$ cat src/rtl/rdcl_sub32_pipe.sv
// Pipelined recursive-doubling borrow-lookahead subtractor: diff = in1 - in2 - bin, bout, signed ovf.
// Latency LEVELS+2 cycles; one global advance signal freezes every stage while the output is stalled.
module rdcl_sub32_pipe #(
   parameter int WIDTH = 32
) (
   input  logic             clk,
   input  logic             rst,
   input  logic             in_valid,
   output logic             in_ready,
   input  logic [WIDTH-1:0] in1,
   input  logic [WIDTH-1:0] in2,
   input  logic             bin,
   output logic             out_valid,
   input  logic             out_ready,
   output logic [WIDTH-1:0] diff,
   output logic             bout,
   output logic             ovf
);
   localparam int LEVELS = $clog2(WIDTH);

   // Carry-state vectors are WIDTH+1 wide: index 0 is the seed (carry-in), index i+1 is operand bit i.
   logic [WIDTH:0]   g_q    [0:LEVELS];
   logic [WIDTH:0]   p_q    [0:LEVELS];
   logic [WIDTH:0]   g_d    [1:LEVELS];
   logic [WIDTH:0]   p_d    [1:LEVELS];
   logic [WIDTH-1:0] pv_q   [0:LEVELS];
   logic             vld_q  [0:LEVELS];
   logic             msb1_q [0:LEVELS];
   logic             msb2_q [0:LEVELS];

   logic             adv;
   logic [WIDTH-1:0] g0_d;
   logic [WIDTH-1:0] p0_d;
   logic             cout;
   logic [WIDTH-1:0] diff_d;
   logic             bout_d;
   logic             ovf_d;
   logic             out_vld_q;
   logic [WIDTH-1:0] diff_q;
   logic             bout_q;
   logic             ovf_q;

   assign adv      = ~(out_vld_q & ~out_ready);
   assign in_ready = adv;

   assign g0_d = in1 & ~in2;
   assign p0_d = in1 ^ ~in2;

   always_comb begin
      for (int k = 1; k <= LEVELS; k++) begin
         g_d[k] = g_q[k-1];
         p_d[k] = p_q[k-1];
         for (int j = (1 << (k-1)); j <= WIDTH; j++) begin
            g_d[k][j] = g_q[k-1][j] | (p_q[k-1][j] & g_q[k-1][j - (1 << (k-1))]);
            p_d[k][j] = p_q[k-1][j] & p_q[k-1][j - (1 << (k-1))];
         end
      end
   end

   // After the last level the top entry spans bits 0..WIDTH-1 only; fold in the seed for carry-out.
   assign cout   = g_q[LEVELS][WIDTH] | (p_q[LEVELS][WIDTH] & g_q[LEVELS][0]);
   assign diff_d = pv_q[LEVELS] ^ g_q[LEVELS][WIDTH-1:0];
   assign bout_d = ~cout;
   assign ovf_d  = (msb1_q[LEVELS] ^ msb2_q[LEVELS]) & (diff_d[WIDTH-1] ^ msb1_q[LEVELS]);

   always_ff @(posedge clk) begin
      if (rst) begin
         for (int k = 0; k <= LEVELS; k++) begin
            vld_q[k]  <= 1'b0;
            g_q[k]    <= '0;
            p_q[k]    <= '0;
            pv_q[k]   <= '0;
            msb1_q[k] <= 1'b0;
            msb2_q[k] <= 1'b0;
         end
         out_vld_q <= 1'b0;
         diff_q    <= '0;
         bout_q    <= 1'b0;
         ovf_q     <= 1'b0;
      end else if (adv) begin
         vld_q[0]  <= in_valid;
         g_q[0]    <= {g0_d, ~bin};
         p_q[0]    <= {p0_d, 1'b0};
         pv_q[0]   <= p0_d;
         msb1_q[0] <= in1[WIDTH-1];
         msb2_q[0] <= in2[WIDTH-1];
         for (int k = 1; k <= LEVELS; k++) begin
            vld_q[k]  <= vld_q[k-1];
            g_q[k]    <= g_d[k];
            p_q[k]    <= p_d[k];
            pv_q[k]   <= pv_q[k-1];
            msb1_q[k] <= msb1_q[k-1];
            msb2_q[k] <= msb2_q[k-1];
         end
         out_vld_q <= vld_q[LEVELS];
         diff_q    <= diff_d;
         bout_q    <= bout_d;
         ovf_q     <= ovf_d;
      end
   end

   assign out_valid = out_vld_q;
   assign diff      = diff_q;
   assign bout      = bout_q;
   assign ovf       = ovf_q;

endmodule

$ cat config.mk
export PLATFORM = asap7
export DESIGN_NAME = rdcl_sub32_pipe
export DESIGN_NICKNAME = d
export VERILOG_FILES = /design/src/rtl/rdcl_sub32_pipe.sv
export SDC_FILE = /design/constraint.sdc
export NUM_CORES = 1
export LEC_CHECK = 0
export ABC_AREA = 1
export BUFFER_PORTS_ARGS = -buffer_cell BUFx3_ASAP7_75t_R
export CAP_MARGIN = 20
export CORE_MARGIN = 2
export CORE_UTILIZATION = 30
export CORNER = BC
export CTS_CLUSTER_SIZE = 20
export DETAILED_ROUTE_END_ITERATION = 10
export HOLD_SLACK_MARGIN = 2.0
export PLACE_DENSITY = 0.47
export SLEW_MARGIN = 20
export SYNTH_ARGS = -nofsm -noshare
export SYNTH_HDL_FRONTEND = slang
export SYNTH_SLANG_ARGS = --single-unit
$ cat constraint.sdc
# times in ps, capacitances in fF
create_clock -name clk -period 180 [get_ports clk]
set_input_delay 27 -clock clk [delete_from_list [all_inputs] [get_ports clk]]
set_output_delay 27 -clock clk [all_outputs]
set_load 5 [all_outputs]
Yosys cells after proc, flatten, opt, wreduce, memory -nomap -nowiden
Memory sizes are Yosys's and may differ from the RTL's. A register that Yosys moved wholly into a read port is not among the register bits.
Index checks and enable logic that the tools add are counted.

cells by class
  mux-type cells = 41
  reductions and logical operators = 1
  bitwise operators = 452

operator list
  kind                number
  two-way mux 33 bit  12
  bitwise AND 1 bit   271
  two-way mux 32 bit  6
  bitwise OR 1 bit    171
  XOR 32 bit          2
  bitwise AND 32 bit  1
  NOT 32 bit          1
  two-way mux 1 bit   23
  NOT 1 bit           4
  XOR 1 bit           2
  logical NOT 1 bit   1

word-level totals
  output and inout port bits = 36
  word-level logic and storage cells = 503
  bits in registers = 34
  memory bits (writable) = 606
  memories = 6
  bits of input ports = 69

memory list
  memory  words  width  rd ports  clocked after Yosys merged registers in  write ports  line  text
  g_q     6      33     6         0                                        6            22    logic [WIDTH:0] g_q [0:LEVELS];
  p_q     6      33     6         0                                        6            23    logic [WIDTH:0] p_q [0:LEVELS];
  pv_q    6      32     6         0                                        6            26    logic [WIDTH-1:0] pv_q [0:LEVELS];
  msb1_q  6      1      6         0                                        6            28    logic msb1_q [0:LEVELS];
  msb2_q  6      1      6         0                                        6            29    logic msb2_q [0:LEVELS];
  vld_q   6      1      6         1                                        6            27    logic vld_q [0:LEVELS];

Logic depth before layout (Yosys ltp)
  depth after elaboration = 6
  mapped depth = 7
  mapped depth without buffers = 4

Worst setup path before layout
Ideal clock, no wire load.

  path kind = reg2reg
  start point = reg out_vld_q, in the netlist out_valid (read register of vld_q)
  end point = mem p_q[0][107] (netlist name)
  stages on the path, launching flop included = 8
  library setup time = 11.5 ps
  data arrival time = 155.9 ps
  path buffers = 3
  path slack = 12.6 ps
  period minus slack after synthesis = 167.4 ps
  data required time = 168.5 ps
  path through = DFFHQNx1 -> INVx2 -> AOI21x1 -> INVx2 -> BUFx3 -> BUFx6f -> BUFx4f -> OAI22x1

RTL lines
  element             line  text
  start: declaration  38    logic out_vld_q;
  end: declaration    23

==> impl_results.md <==
- Post-synth cell types: 18
- Via count: about 18000
- Crit Path Max Fanout: 6
- Synth area leader: DFFHQNx1
- Post-Route WL: between 6 and 7 mm
- Clk Latency, worst-skew pair: 82 ps
- Area grow syn2layout: 28.6%
- Reg area: approximately 160 um^2
- GRT Total Usage: 0.0602
- Pins over their slew limit: 0
- Total Power: about 8.8 mW
- Most common library cells after synthesis: DFFHQNx1, OAI22x1, OA21x2
- Clock sink count: between 500 and 600
- Area after DPL: between 300 and 400 um^2
- Average routed wire per standard cell: around 2.8 um
- # diodes: 0
- Worst Path Arrival: about 260 ps
- Leakage power: between 200 and 300 nW
- Critical Path RT: ~240 ps
- Ys async rst share: 0
- Worst-path clk slew: about 14 ps
- IO Pins: between 100 and 150
- First-pass GRT wire length: 9.59 mm
- Max_cap viols: 0
- Most frequent cell after synthesis: DFFHQNx1
- Syn Area/Cell: 0.177 um^2
- Routed length on M3: between 3 and 4 mm
- Worst Setup End Kind: flop
- Pin count of the biggest net entering global routing: between 40 and 50
- Initial Util: 0.303
- GPL Wtd Cong: roughly 0.54
- Root buf cell: BUFx8
- Setup_tns: -2055 ps
- Fillers: between 4000 and 5000
- Die Ht: approximately 35 um
- Startpoint type of the worst setup path: flop
- Area of the core: around 950 um^2
- H-tree levels: 1
- Share of the synthesized area in the top cell type: 0.551
- Failing checks: negative setup slack
- Maximum vdd drop: 12200 uV
- Drt first pass iters: 4
- Combined area of the multi-input logic cells: 116 um^2
- Endpoints failing hold: 0
- Synth Instances: 1629
- Register bit count reported by yosys: between 500 and 600
- Final setup viols: around 410
- Area contributors post-synth: DFFHQNx1, OAI22x1, OA21x2
- Min Tclk post-route: 198 ps
- GRT overflow: 0
- Vias in the first global route: 16212
- Synth Flop Type: DFFHQNx1
- Fraction of layout cells with a size suffix above 1: 0.448
- Worst-margin pin slew: roughly 84 ps
- Synth warn: 3
- Tcrit/Tclk final: 1.10
- Clk_skew: slightly above 10 ps
- Power Density: 23600 nW/um^2
- CTS Buffer Depth: 3
- DR vias/cell: 7.37
- Sequential-to-total area share from yosys stat: 0.551
- Final Instance Area: approximately 370 um^2
- Fmax: between 5000 and 6000 MHz
- Synth Net Count: about 1700
- Post-route M2 wirelength: 3.11 mm
- PnR worst setup slack: -18.1 ps
- M4 routed WL: between 300 and 400 um
- Drt first-iter violations: ~320
- Cell row count: about 110
- Die X: about 35 um
- Final net count: approximately 2200
- PortBufs: about 100
- Slew margin rel.: 0.738
- RSZ-0062 raised after global routing: yes
- Post-synthesis instance area: a little under 300 um^2
- Fin Hold WS: between 6 and 7 ps
- DP HPWL: ~4.6 mm
- CTS Buf Count: 31
- DIE AREA: 1230 um^2
- Crit path kind: flop to flop
- CTS tree: done
- Antenna viol nets, final: 0
- Worst min path class: input pin to flop
- DRC: 0
- Outcome: finished with violations
[worst max-delay path, stage by stage (launching register included)]
cell	delay, ps
DFFHQNx1	41
BUFx3	17
INVx3	6
AOI21x1	10
BUFx6f	18
INVx8	7
BUFx6f	17
BUFx12f	13
BUFx6f	17
BUFx12f	13
OAI22x1	9
[per-stage QoR]
| step | setup WS (ps) | std cells | util |
|---|---|---|---|
| 2_1_floorplan | 12.6 | 1629 | - |
| 3_3_place_gp | 7.21 | 1994 | 0.324 |
| 6_report | -18.1 | 2463 | 0.390 |
| 3_5_place_dp | 9.47 | 1994 | 0.324 |
| 5_1_grt | -24.7 | 2463 | 0.390 |
| 4_1_cts | -14.2 | 2348 | 0.360 |
[area by class of cell]
class,count,area share
clock inverters,1,0.000863
repair inverters,2,0.000667
flip-flops and latches,546,0.428
well taps,286,0.0224
inverters,74,0.00910
repair buffers,632,0.199
multi-input cells,889,0.313
clock buffers,33,0.0261
[metal layers]
metal / track usage / vias to the layer above / share of wire
M5: 0.00959 / 0 / 0.019
M1: - / 7015 / -
M3: 0.119 / 541 / 0.48
M4: 0.0104 / 107 / 0.045
M7: 0 / - / 0
M6: 0 / 0 / 0
M2: 0.153 / 10499 / 0.45
[sequential cells by signal, indices dropped and copies added, names as in the netlist]
name and flops:
diff 32, ovf 1, vld_q 6, p_q 104
pv_q 191, g_q 198, bout 1, out_valid 1
msb2_q 6, msb1_q 6
[path summary, 6_finish.rpt]
path / startpoint / endpoint / slack [ps] / depth (start not counted)
max: out_valid / pv_q[0][24] / -18 / 10
min: in2[30] / pv_q[0][30] / 7 / 6
max reg2reg: out_valid / pv_q[0][24] / -18 / 10
min reg2reg: vld_q[4] / vld_q[5] / 31 / 1
[timing repair]
action                     4_1_cts  5_1_grt
gates resized for setup         19      269
hold endpoints to repair        71        1
pin swaps                        1       39
hold buffers                   306        1
gates cloned                     0       58
setup endpoints to repair       13      491
setup buffers                   14       58
[cell families after synthesis]
kind of cell,count (synthesis),share of synthesized area
AOI/OAI and AO/OA,683,0.324
xor gates and xnor gates,65,0.0361
buffers and inverters,194,0.0465
DFF,546,0.551
and+or+nand+nor,141,0.0427
[where the power goes]
part / leakage, nW / internal, mW / switching (mW)
clock network: 9.86 / 1.54 / 1.55
logic: 152 / 0.476 / 0.337
registers: 89.6 / 4.71 / 0.144
total: 251 / 6.72 / 2.03
[cell usage in the layout (no fill, tap or decap)]
| cell | instances |
|---|---|
| DFFHQNx1 | 546 |
| OAI22x1 | 544 |
| BUFx2 | 308 |
| BUFx3 | 143 |
| OA21x2 | 134 |
| OR2x2 | 103 |
| BUFx12f | 98 |
| INVx1 | 71 |
| BUFx6f | 63 |
| BUFx16f | 34 |
| XOR2x2 | 33 |
| XNOR2x2 | 32 |
| NAND2x1 | 32 |
| BUFx4f | 10 |
| BUFx4 | 4 |
| NOR2x1 | 3 |
| OAI21x1 | 3 |
| BUFx8 | 3 |
| AOI21x1 | 2 |
| INVx8 | 2 |
| BUFx24 | 2 |
| INVx3 | 1 |
| INVx2 | 1 |
| NAND2x2 | 1 |
| AND2x2 | 1 |
| OR4x1 | 1 |
| CKINVDCx8 | 1 |
| INVx5 | 1 |
No activity file was read; power rests on OpenSTA's default activity.
